[config.mk]
export PLATFORM = asap7
export DESIGN_NAME = rom_dump_controller_flat
export DESIGN_NICKNAME = d
export VERILOG_FILES = /design/src/rtl/rom_reader_pkg.sv /design/src/rtl/rom_dump_controller_if.sv /design/src/rtl/rom_dump_controller_record_tx.sv /design/src/rtl/rom_dump_controller.sv /design/src/flat_wrapper.sv
export SDC_FILE = /design/constraint.sdc
export NUM_CORES = 1
export LEC_CHECK = 0
export BUFFER_PORTS_ARGS = -buffer_cell BUFx2_ASAP7_75t_R
export CORE_ASPECT_RATIO = 1.2
export CORE_MARGIN = 1
export CORE_UTILIZATION = 32
export CORNER = WC
export CTS_CLUSTER_DIAMETER = 8
export DETAILED_ROUTE_END_ITERATION = 8
export PLACE_DENSITY_LB_ADDON = 0.15
export SETUP_SLACK_MARGIN = 10.0
export SLEW_MARGIN = 20
export SYNTH_ARGS = -nofsm -noshare
export SYNTH_HDL_FRONTEND = slang
export SYNTH_SLANG_ARGS = --single-unit
[constraint.sdc]
# times in ps, capacitances in fF
create_clock -name clk -period 605 [get_ports clk]
set_input_delay 60.5 -clock clk [delete_from_list [all_inputs] [get_ports clk]]
set_output_delay 60.5 -clock clk [all_outputs]
set_load 3 [all_outputs]
[src/rtl/rom_reader_pkg.sv]
// rom_reader_pkg: chip identifiers, widths and dump controller encodings shared by the ROM dump slice.
package rom_reader_pkg;
  localparam int IP3604 = 1;
  localparam int IP3601 = 2;
  localparam int IP3604_DATA_WIDTH = 8;
  localparam int IP3604_ADDRESS_WIDTH = 9;
  localparam int IP3601_DATA_WIDTH = 4;
  localparam int IP3601_ADDRESS_WIDTH = 8;
  localparam int RECORD_BYTES = 3;
  typedef enum logic [2:0] {IDLE, RST_RDR, SETTLE, CHECK, SEND, INC_HI, FINISH} dump_state_t;
  typedef enum logic [1:0] {SEND_HI, SEND_LO, SEND_DAT} byte_sel_t;
endpackage

[src/rtl/rom_dump_controller_if.sv]
// rom_dump_controller_if: valid/ready byte stream from the dump controller towards the UART transmitter.
interface rom_dump_controller_if;
  logic [7:0] tx_data;
  logic tx_valid;
  logic tx_ready;
  modport master(output tx_data, output tx_valid, input tx_ready);
  modport slave(input tx_data, input tx_valid, output tx_ready);
endinterface

[src/rtl/rom_dump_controller_record_tx.sv]
// rom_record_tx: latches one {address, data} word and emits it as three bytes over valid/ready.
module rom_record_tx
  import rom_reader_pkg::*;
(
  input logic clk,
  input logic reset,
  input logic abort,
  input logic load,
  input logic [15:0] address,
  input logic [7:0] data,
  rom_dump_controller_if.master tx,
  output logic record_done
);
  logic [15:0] rec;
  byte_sel_t sel;
  assign record_done = tx.tx_valid && tx.tx_ready && sel == SEND_DAT;
  // The high address byte is presented straight from the load inputs; only the rest needs holding.
  always_ff @(posedge clk)
    if (reset || abort) begin
      tx.tx_valid <= 1'b0;
      tx.tx_data <= 8'h00;
      sel <= SEND_HI;
      rec <= 16'h0000;
    end else if (load) begin
      rec <= {address[7:0], data};
      tx.tx_data <= address[15:8];
      tx.tx_valid <= 1'b1;
      sel <= SEND_HI;
    end else if (tx.tx_valid && tx.tx_ready) begin
      tx.tx_valid <= sel != SEND_DAT;
      tx.tx_data <= sel == SEND_HI ? rec[15:8] : sel == SEND_LO ? rec[7:0] : tx.tx_data;
      sel <= sel == SEND_HI ? SEND_LO : SEND_DAT;
    end
endmodule

[src/rtl/rom_dump_controller.sv]
// rom_dump_controller: walks rom_reader through every word and streams a 3-byte record per word.
module rom_dump_controller
  import rom_reader_pkg::*;
#(
  parameter int DATA_WIDTH = 8,
  parameter int ADDRESS_WIDTH = 9,
  parameter int SETTLE_CYCLES = 16,
  parameter int PULSE_CYCLES = 2
) (
  input logic clk,
  input logic reset,
  input logic start,
  input logic abort,
  input logic [ADDRESS_WIDTH-1:0] address_line,
  input logic [DATA_WIDTH-1:0] data_line,
  output logic rom_reset_n,
  output logic increment_address,
  output logic decrement_address,
  rom_dump_controller_if.master tx,
  output logic busy,
  output logic done,
  output logic error
);
  localparam int CW = $clog2(SETTLE_CYCLES + PULSE_CYCLES + 2);
  dump_state_t state;
  logic [ADDRESS_WIDTH:0] index;
  logic [CW-1:0] cnt;
  logic match, last, load, record_done;
  assign match = address_line == index[ADDRESS_WIDTH-1:0];
  assign last = &index[ADDRESS_WIDTH-1:0];
  assign load = state == CHECK && match;
  assign decrement_address = 1'b0;
  rom_record_tx u_tx (
    .clk(clk),
    .reset(reset),
    .abort(abort),
    .load(load),
    .address(16'(address_line)),
    .data(8'(data_line)),
    .tx(tx),
    .record_done(record_done)
  );
  always_ff @(posedge clk)
    if (reset || abort) begin
      state <= IDLE;
      rom_reset_n <= 1'b1;
      increment_address <= 1'b0;
      busy <= 1'b0;
      done <= 1'b0;
      cnt <= '0;
      if (reset) begin
        error <= 1'b0;
        index <= '0;
      end
    end else
      case (state)
        // FINISH behaves like IDLE so a start coinciding with done begins the next dump at once.
        IDLE, FINISH: begin
          done <= 1'b0;
          state <= start ? RST_RDR : IDLE;
          if (start) begin
            rom_reset_n <= 1'b0;
            busy <= 1'b1;
            error <= 1'b0;
            index <= '0;
            cnt <= '0;
          end
        end
        RST_RDR:
          if (cnt == CW'(1)) begin
            rom_reset_n <= 1'b1;
            cnt <= '0;
            state <= SETTLE;
          end else cnt <= cnt + 1'b1;
        SETTLE:
          if (cnt == CW'(SETTLE_CYCLES - 1)) begin
            cnt <= '0;
            state <= CHECK;
          end else cnt <= cnt + 1'b1;
        CHECK:
          if (match) state <= SEND;
          else begin
            error <= 1'b1;
            busy <= 1'b0;
            state <= IDLE;
          end
        SEND:
          if (record_done) begin
            state <= last ? FINISH : INC_HI;
            done <= last;
            busy <= !last;
            increment_address <= !last;
          end
        INC_HI:
          if (cnt == CW'(PULSE_CYCLES - 1)) begin
            increment_address <= 1'b0;
            index <= index + 1'b1;
            cnt <= '0;
            state <= SETTLE;
          end else cnt <= cnt + 1'b1;
        default: state <= IDLE;
      endcase
endmodule

[src/flat_wrapper.sv]
// flat-port wrapper written by rule: the top's interface ports become plain ports
module rom_dump_controller_flat import rom_reader_pkg::*;
#(
  parameter int DATA_WIDTH = 8,
  parameter int ADDRESS_WIDTH = 9,
  parameter int SETTLE_CYCLES = 16,
  parameter int PULSE_CYCLES = 2
)
  (clk, reset, start, abort, address_line, data_line, rom_reset_n, increment_address, decrement_address, busy, done, error, tx_tx_data, tx_tx_valid, tx_tx_ready);
  rom_dump_controller_if tx_i ();
  input logic clk;
  input logic reset;
  input logic start;
  input logic abort;
  input logic [ADDRESS_WIDTH-1:0] address_line;
  input logic [DATA_WIDTH-1:0] data_line;
  output logic rom_reset_n;
  output logic increment_address;
  output logic decrement_address;
  output logic busy;
  output logic done;
  output logic error;
  output wire logic [$bits(tx_i.tx_data)-1:0] tx_tx_data;
  output wire logic [$bits(tx_i.tx_valid)-1:0] tx_tx_valid;
  input wire logic [$bits(tx_i.tx_ready)-1:0] tx_tx_ready;
  assign tx_tx_data = tx_i.tx_data;
  assign tx_tx_valid = tx_i.tx_valid;
  assign tx_i.tx_ready = tx_tx_ready;
  rom_dump_controller #(.DATA_WIDTH(DATA_WIDTH), .ADDRESS_WIDTH(ADDRESS_WIDTH), .SETTLE_CYCLES(SETTLE_CYCLES), .PULSE_CYCLES(PULSE_CYCLES)) u_core (.clk(clk), .reset(reset), .start(start), .abort(abort), .address_line(address_line), .data_line(data_line), .rom_reset_n(rom_reset_n), .increment_address(increment_address), .decrement_address(decrement_address), .tx(tx_i), .busy(busy), .done(done), .error(error));
endmodule
==> Word level (Yosys, flattened, before mapping) <==
Cells that the tools add are included.
W data, S select, Z words.
{ "totals": {"output_inout_bits": 15, "inputBits": 22, "ff_bits": 50} }
{ "classes": {"addsub": 2, "n_eq_ne": 23, "mux": 38, "n_reduce_logical": 31} }
{ "op_table": {"columns": ["operator", "count"], "rows": [
  ["$mux W10", 4],
  ["$pmux W10 S2", 1],
  ["$mux W8", 2],
  ["$mux W1", 15],
  ["$mux W5", 3],
  ["$pmux W3 S5", 1],
  ["$pmux W5 S3", 1],
  ["$reduce_bool A3 Y1", 5],
  ["$mux W3", 4],
  ["$reduce_and A4 Y1", 3],
  ["$add A10 B1 Y10 const B", 1],
  ["$ne A2 B1 Y1 const B", 5],
  ["$reduce_bool A2 Y1", 5],
  ["$eq A3 B3 Y1 const B", 3],
  ["$eq A9 B9 Y1", 1],
  ["$reduce_and A3 Y1", 3],
  ["$reduce_and A9 Y1", 1],
  ["$ne A2 B2 Y1 const B", 4],
  ["$pmux W1 S2", 4],
  ["$reduce_and A2 Y1", 4],
  ["$eq A3 B2 Y1 const B", 2],
  ["$reduce_or A2 Y1", 3],
  ["$add A5 B1 Y5 const B", 1],
  ["$eq A5 B1 Y1 const B", 1],
  ["14 further kinds", 17]
]} }

==> Longest topological paths before layout <==
Gate-level depths: netlist of run 1.
{ "logic_depth": {"depth_word": 5, "mapped_depth": 8, "mapped_depth_nobuf": 6} }

==> Hierarchy <==
From an unflattened synthesis of run 1, not the netlist that was laid out.
{ "unflattened": {"hier_cells": 336, "area_unflattened_um2": 42.180} }
{ "by_module_without_submodules": {"columns": ["module", "cells_per_inst", "instances", "area_per_inst_um2"], "rows": [
  ["rom_dump_controller", 176, 1, 21.593],
  ["rom_record_tx", 160, 1, 20.587]
]} }

==> Worst setup path before layout of run 1 <==
OpenSTA, ideal clock, no wires.
{ "synth_timing": {"path_kind": "reg-to-reg", "start": "register u_core.index[0]", "end": "register u_core.state[1]", "setup_time_ps": 26.8, "stages_incl_launch_ff": 9, "path_slack_ps": 135.5, "t_arrival_ps": 442.7, "required_ps": 578.2, "n_path_buf": 2, "path_cell_list": "DFFHQNx1 BUFx6f OR4x2 OR3x1 OR3x1 INVx1 AND3x1 OA211x2 BUFx6f"} }
{ "synth_between": {"elab_chain_cells": 4} }
{ "synth_rtl": {"columns": ["element", "line_no", "source"], "rows": [
  ["from (decl)", "rom_dump_controller.sv:26", "logic [ADDRESS_WIDTH:0] index;"],
  ["from (signal assigned)", "rom_dump_controller.sv:97", "index <= index + 1'b1;"],
  ["$reduce_and A9 Y1", "rom_dump_controller.sv:30", "assign last = &index[ADDRESS_WIDTH-1:0];"],
  ["$mux W2", "rom_dump_controller.sv:89", "state <= last ? FINISH : INC_HI;"],
  ["$mux W3", "rom_dump_controller.sv:88", "if (record_done) begin"],
  ["$pmux W3 S5", "rom_dump_controller.sv:56", "case (state)"],
  ["to (signal assigned)", "rom_dump_controller.sv:60", "state <= start ? RST_RDR : IDLE;"],
  ["to (signal assigned)", "rom_dump_controller.sv:89", null],
  ["to (decl)", "rom_dump_controller.sv:25", "dump_state_t state;"]
]} }
Every way passes these cells. The select of a mux whose other input is x is not followed.
A chain may end at the register's enable or synchronous reset.

==> Worst setup path in the final report of run 1 <==
Same ends and word-level chain as after synthesis.

==> flow_summary.ini, run 1 <==
[synth]
yosysTopAreaCellShare_pct = 36.3
synthCells = 320
synth.distinct_cells = 33
syn_nets = 342
synth_seq_cells = 49
avgSynthCellArea_um2 = 0.123
yosys.area.top_type = DFFHQNx1
ys_seq_area_share_pct = 36.3
synth_area_um2 = 39.4
ys_warn_count = 1
synthArstFlopShare_pct = 0
synth_area_leaders = DFFHQNx1, NAND2x1, INVx1
synth_ff_type = DFFHQNx1

[finish]
final_common_cell = INVx1
stdcell_area_um2 = 44.3
fin_nets = 372
final_cell_mix = INVx1, BUFx2, DFFHQNx1, NAND2x1, AO21x1
layout-drive-gt1-share_pct = 31.6
diodes = 0
syn2layout_area_growth_pct = 12.5

[worst_setup_path]
critical_path_peak_fanout = 7
reg2reg_depth = 6
cp_data_required_time_ps = 671
endpoint_kind = register
r2r_slack_ps = 125
worstSetupStartpoint = u_core.index[0]$_SDFFCE_PP0P_
setup.worst_path.class = register to register
crit_arrival_ps = 546
r2r-end = u_core.state[1]$_SDFFE_PP0P_
reg2reg_from = u_core.index[0]$_SDFFCE_PP0P_
startpoint_type = register

[drt]
drt_first_pass_iters = 2
via_per_inst = 6.14
drc = 0
drtIter0Drc = 73
ant_nets = 0
routedWlPerCell_um = 1.66
routed_wl_um = 730
num_vias = 2696

[power]
seqPwrFrac_pct = 50.0
p_per_area_nw_per_um2 = 3470
peakVddDrop_mv = 1.38
p_int_uw = 113
p_total_uw = 153
p_clk_share_pct = 35.9
swShare_pct = 25.9
p_comb_share_pct = 14.1
cellLeakagePower_nw = 551
p_switching_uw = 39.6

[clock_network]
cts_setup_buffers = 0
path_clk_slew_ps = 48
root_buffer = BUFx4
clock_path_buffers = 2
cts_resized = 0
postCtsHoldBufs = 10
cts_tree = done
h-tree-depth = 2
clock_latency_ps = 87
cts_buffers = 5
cts.sinks = 49

[floorplan]
core_area_um2 = 119
rows = 44
fp.dieH_um = 14.1
initial_utilization_pct = 33.0
die-area_um2 = 172
die_w_um = 12.1
io_pins = 37

[timing]
fin_tns_setup_ps = 0
maxSlewViolCount = 0
period_share_pct = 79.4
min_period_ps = 480
tightest_slew_ps = 221
fmax_mhz = 2080
hold_viol_final = 0
report.final.setup_viol = 0
rsz0062_at_grt = false
slew_headroom_pct = 30.9
finClkSkew_ps = 7.09

[grt]
globalRoute.busiestLayer = M2
grt_use_m4_pct = 1.50
grt_use_m2_pct = 11.8
grt_usage_pct = 5.33
grt_pass1_vias = 2586
grt-ovfl-total = 0
grt_use_m3_pct = 10.6
grt_pass1_wl_mm = 1.18
grt_max_degree = 18

[job]
maxCapViolCount = 0

[placed_design]
gp_congestion = 0.510
postPlaceCellArea_um2 = 42.3
hpwlAfterDp_um = 555
port_buffers = 35

[min_path]
hold_path_startpoint = address_line[6]
min_path_cells = 2
holdPathEnd = u_core.u_tx.rec[14]$_SDFFE_PP0P_
worst_hold_path_type = input port to register

[status]
run_status = completed
## how the worst max path moves through the flow
stage | end | slack, ps | depth (start not counted)
final | u_core.state[1]$_SDFFE_PP0P_ | 125 | 6
after global routing | u_core.u_tx.rec[8]$_SDFFE_PP0P_ | 108 | 6
after CTS | u_core.u_tx.tx.tx_data[0]$_SDFFE_PP0P_ | 121 | 6
after detailed placement | u_core.u_tx.tx.tx_data[0]$_SDFFE_PP0P_ | 126 | 6
after global placement | u_core.u_tx.tx.tx_data[0]$_SDFFE_PP0P_ | 129 | 6
after floorplan | u_core.state[1]$_SDFFE_PP0P_ | 135 | 8
## logic make-up (layout without fill, tap and decap cells)
group                    Yosys count  after routing  synth area share (%)
other                              1              1                 0.111
XOR/XNOR                          10             10                  4.08
flip-flops                        49             49                  36.3
AND/OR/NAND/NOR                   90             90                  21.0
adder cells (fa/ha/maj)            1              1                 0.333
AO/OA/AOI/OAI                     89             89                  25.9
buffers and inverters             80            111                  12.3
## stage by stage
stage          hold slack, ps  util (%)  instances  setup WS, ps
3_3_place_gp             93.1      35.4        420           129
4_1_cts                 0.932      37.0        438           121
5_1_grt                 0.203      37.1        439           108
2_1_floorplan            72.0         -        320           135
6_report                 3.60      37.1        439           125
3_5_place_dp             93.2      35.4        420           126
## registers in the layout (all words and copies together), names as in the netlist
register and cells:
u_core.busy 1, u_core.increment_address 1, u_core.u_tx.tx.tx_data 8, u_core.rom_reset_n 1
u_core.u_tx.rec 16, u_core.error 1, u_core.state 3, u_core.index 9
u_core.cnt 5, u_core.done 1, u_core.u_tx.sel 2, u_core.u_tx.tx.tx_valid 1
## final cells by class
cell class                      instances  area, um2
Fill cell                             591       75.1
Multi-Input combinational cell        190       20.2
Sequential cell                        49       14.3
Timing Repair Buffer                   50       3.65
Tap cell                               88       2.57
Inverter                               53       2.33
Clock buffer                            6      0.948
Clock inverter                          2      0.233
Tie cell                                1     0.0437
## power groups by stage
stage                     Sequential [mW]  Combinational, mW  Clock (mW)
final                              0.0766             0.0217      0.0551
after global routing               0.0767             0.0229      0.0582
after CTS                          0.0766             0.0217      0.0559
after detailed placement           0.0800             0.0208           0
after global placement             0.0800             0.0209           0
after floorplan                    0.0799             0.0182           0
## routing by layer
metal | part of all wire [%] | routed length, um
M2 | 42 | 310
M3 | 48 | 351
M4 | 5.5 | 40
M5 | 3.6 | 26
M6 | 0 | 0
M7 | 0 | 0
## synth_stat cells, drive strengths merged, types with 7 or more instances
cell / number
INV: 53
DFFHQN: 49
NAND2: 28
BUF: 27
AO21: 23
AO22: 17
OA211: 17
AND3: 14
OR3: 13
XOR2: 10
NOR2: 9
OAI21: 8
AOI21: 7
OA21: 7
OR4: 7
## worst max-delay path, stage by stage, from the launching register on
cell and delay, ps:
DFFHQNx1 120, OR4x2 95, OR3x1 70, OR3x1 64, INVx1 24, AND3x1 43
OA211x2 41
No activity file was read; power rests on OpenSTA's default activity.
==> inputs of run 2 (changes only) <==
clock period = 480 ps   (was 605 ps; I/O delays follow)
==> flow_summary.ini, run 2 (same netlist as run 1, synthesis figures left out) <==
[status]
run_status = completed

[grt]
grt_max_degree = 18
grt_pass1_wl_mm = 1.22
grt-ovfl-total = 0
grt_pass1_vias = 2592
grt_usage_pct = 5.58

[drt]
drc = 0
ant_nets = 0
routedWlPerCell_um = 1.65
routed_wl_um = 755
drtIter0Drc = 78
num_vias = 2707
drt_first_pass_iters = 4
via_per_inst = 5.92

[timing]
fmax_mhz = 2250
whs_ps = 7.47
hold_viol_final = 0
maxSlewViolCount = 0
min_period_ps = 444
slew_headroom_pct = 52.1
finClkSkew_ps = 7.14
rsz0062_at_grt = false
tightest_slew_ps = 153
fin_tns_setup_ps = 0
period_share_pct = 92.5
report.final.setup_viol = 0

[worst_setup_path]
reg2reg_from = u_core.index[3]$_SDFFCE_PP0P_
reg2reg_depth = 6
endpoint_kind = register
critical_path_peak_fanout = 5
crit_arrival_ps = 512
startpoint_type = register
cp_data_required_time_ps = 548
worstSetupStartpoint = u_core.index[3]$_SDFFCE_PP0P_
setup.worst_path.class = register to register

[floorplan]
io_pins = 37
core_area_um2 = 119
die-area_um2 = 172
die_w_um = 12.1
initial_utilization_pct = 33.0
rows = 44
fp.dieH_um = 14.1

[min_path]
min_path_cells = 3
worst_hold_path_type = input port to register
hold_path_startpoint = data_line[4]

[finish]
final_common_cell = BUFx2
stdcell_area_um2 = 45.7
fin_nets = 390
layout-drive-gt1-share_pct = 35.0
fin_cells = 457
regMostFlops = u_core.u_tx.rec
final_cell_mix = BUFx2, INVx1, DFFHQNx1, NAND2x1, AO21x1
syn2layout_area_growth_pct = 16.1
reg_top3 = u_core.u_tx.rec: 16 flops, u_core.index: 9 flops, u_core.u_tx.tx.tx_data: 8 flops
final_core_util_pct = 38.3
diodes = 0
largest_reg_flops = 16

[power]
swShare_pct = 26.0
cellLeakagePower_nw = 580
p_per_area_nw_per_um2 = 4270
peakVddDrop_mv = 1.98
p_switching_uw = 50.8
seqPwrFrac_pct = 49.5
p_comb_share_pct = 14.7
p_clk_share_pct = 35.8
p_int_uw = 144

[clock_network]
h-tree-depth = 2
clock_latency_ps = 89
cts.sinks = 49
clock_path_buffers = 2
path_clk_slew_ps = 49
root_buffer = BUFx4
cts_resized = 0
cts_tree = done
cts_buffers = 5

[placed_design]
postPlaceCellArea_um2 = 43.3
gp_congestion = 0.521
hpwlAfterDp_um = 572
port_buffers = 35
place_inst = 432

[job]
maxCapViolCount = 0
## run 2: cell count changes in the layout (fill, tap and decap cells not counted)
| cell | before | now |
|---|---|---|
| BUFx2 | 50 | 65 |
| BUFx5 | 0 | 1 |
| BUFx3 | 0 | 1 |
| BUFx6f | 0 | 1 |
## run 2: area by class of cell
type / instances / area, um2
fillers: 607 / 73.6
multi-input cells: 190 / 20.2
flip-flops and latches: 49 / 14.3
repair buffers: 68 / 5.09
well taps: 88 / 2.57
inverters: 53 / 2.33
clock buffers: 6 / 0.948
clock inverters: 2 / 0.233
tie cells: 1 / 0.0437
## run 2: layer usage
| metal | up-vias | wire (um) | GRT usage, % | share of wire [%] |
|---|---|---|---|---|
| M1 | 1168 | - | - | - |
| M2 | 1408 | 319 | 12.4 | 42 |
| M3 | 102 | 359 | 10.9 | 48 |
| M4 | 27 | 48 | 2.03 | 6.4 |
| M5 | 2 | 28 | 1.91 | 3.7 |
| M6 | 0 | 0 | 0 | 0 |
| M7 | - | 0 | 0 | 0 |
## run 2: worst paths after layout
path / end / slack (ps)
setup / recovery: u_core.state[1]$_SDFFE_PP0P_ / 36
hold / removal: u_core.u_tx.rec[4]$_SDFFE_PP0P_ / 7
setup reg to reg: u_core.state[1]$_SDFFE_PP0P_ / 36
hold reg to reg: u_core.index[3]$_SDFFCE_PP0P_ / 93
## run 2: repair_timing
item                      4_1_cts  5_1_grt
hold endpoints to repair       17        0
hold buffers                   17        0
setup buffers                   0        0
## run 2: power by group through the flow
stage / Clock [mW] / Sequential, mW / Combinational, mW
floorplan: 0 / 0.101 / 0.0229
global placement: 0 / 0.101 / 0.0270
detailed placement: 0 / 0.101 / 0.0270
CTS: 0.0713 / 0.0966 / 0.0289
global route: 0.0740 / 0.0967 / 0.0304
finish: 0.0698 / 0.0966 / 0.0287
## run 2: per-stage QoR
| step | setup WS [ps] | power, mW |
|---|---|---|
| 2_1_floorplan | 10.5 | 0.124 |
| 3_3_place_gp | 47.1 | 0.128 |
| 3_5_place_dp | 42.2 | 0.128 |
| 4_1_cts | 35.2 | 0.197 |
| 5_1_grt | 21.3 | 0.201 |
| 6_report | 36.0 | 0.195 |
## run 2: critical path, cell delays in order (launching register included)
cell	delay, ps
DFFHQNx1	109
OR4x2	89
OR3x1	55
OR3x1	59
INVx1	24
AND3x1	45
OA211x2	42
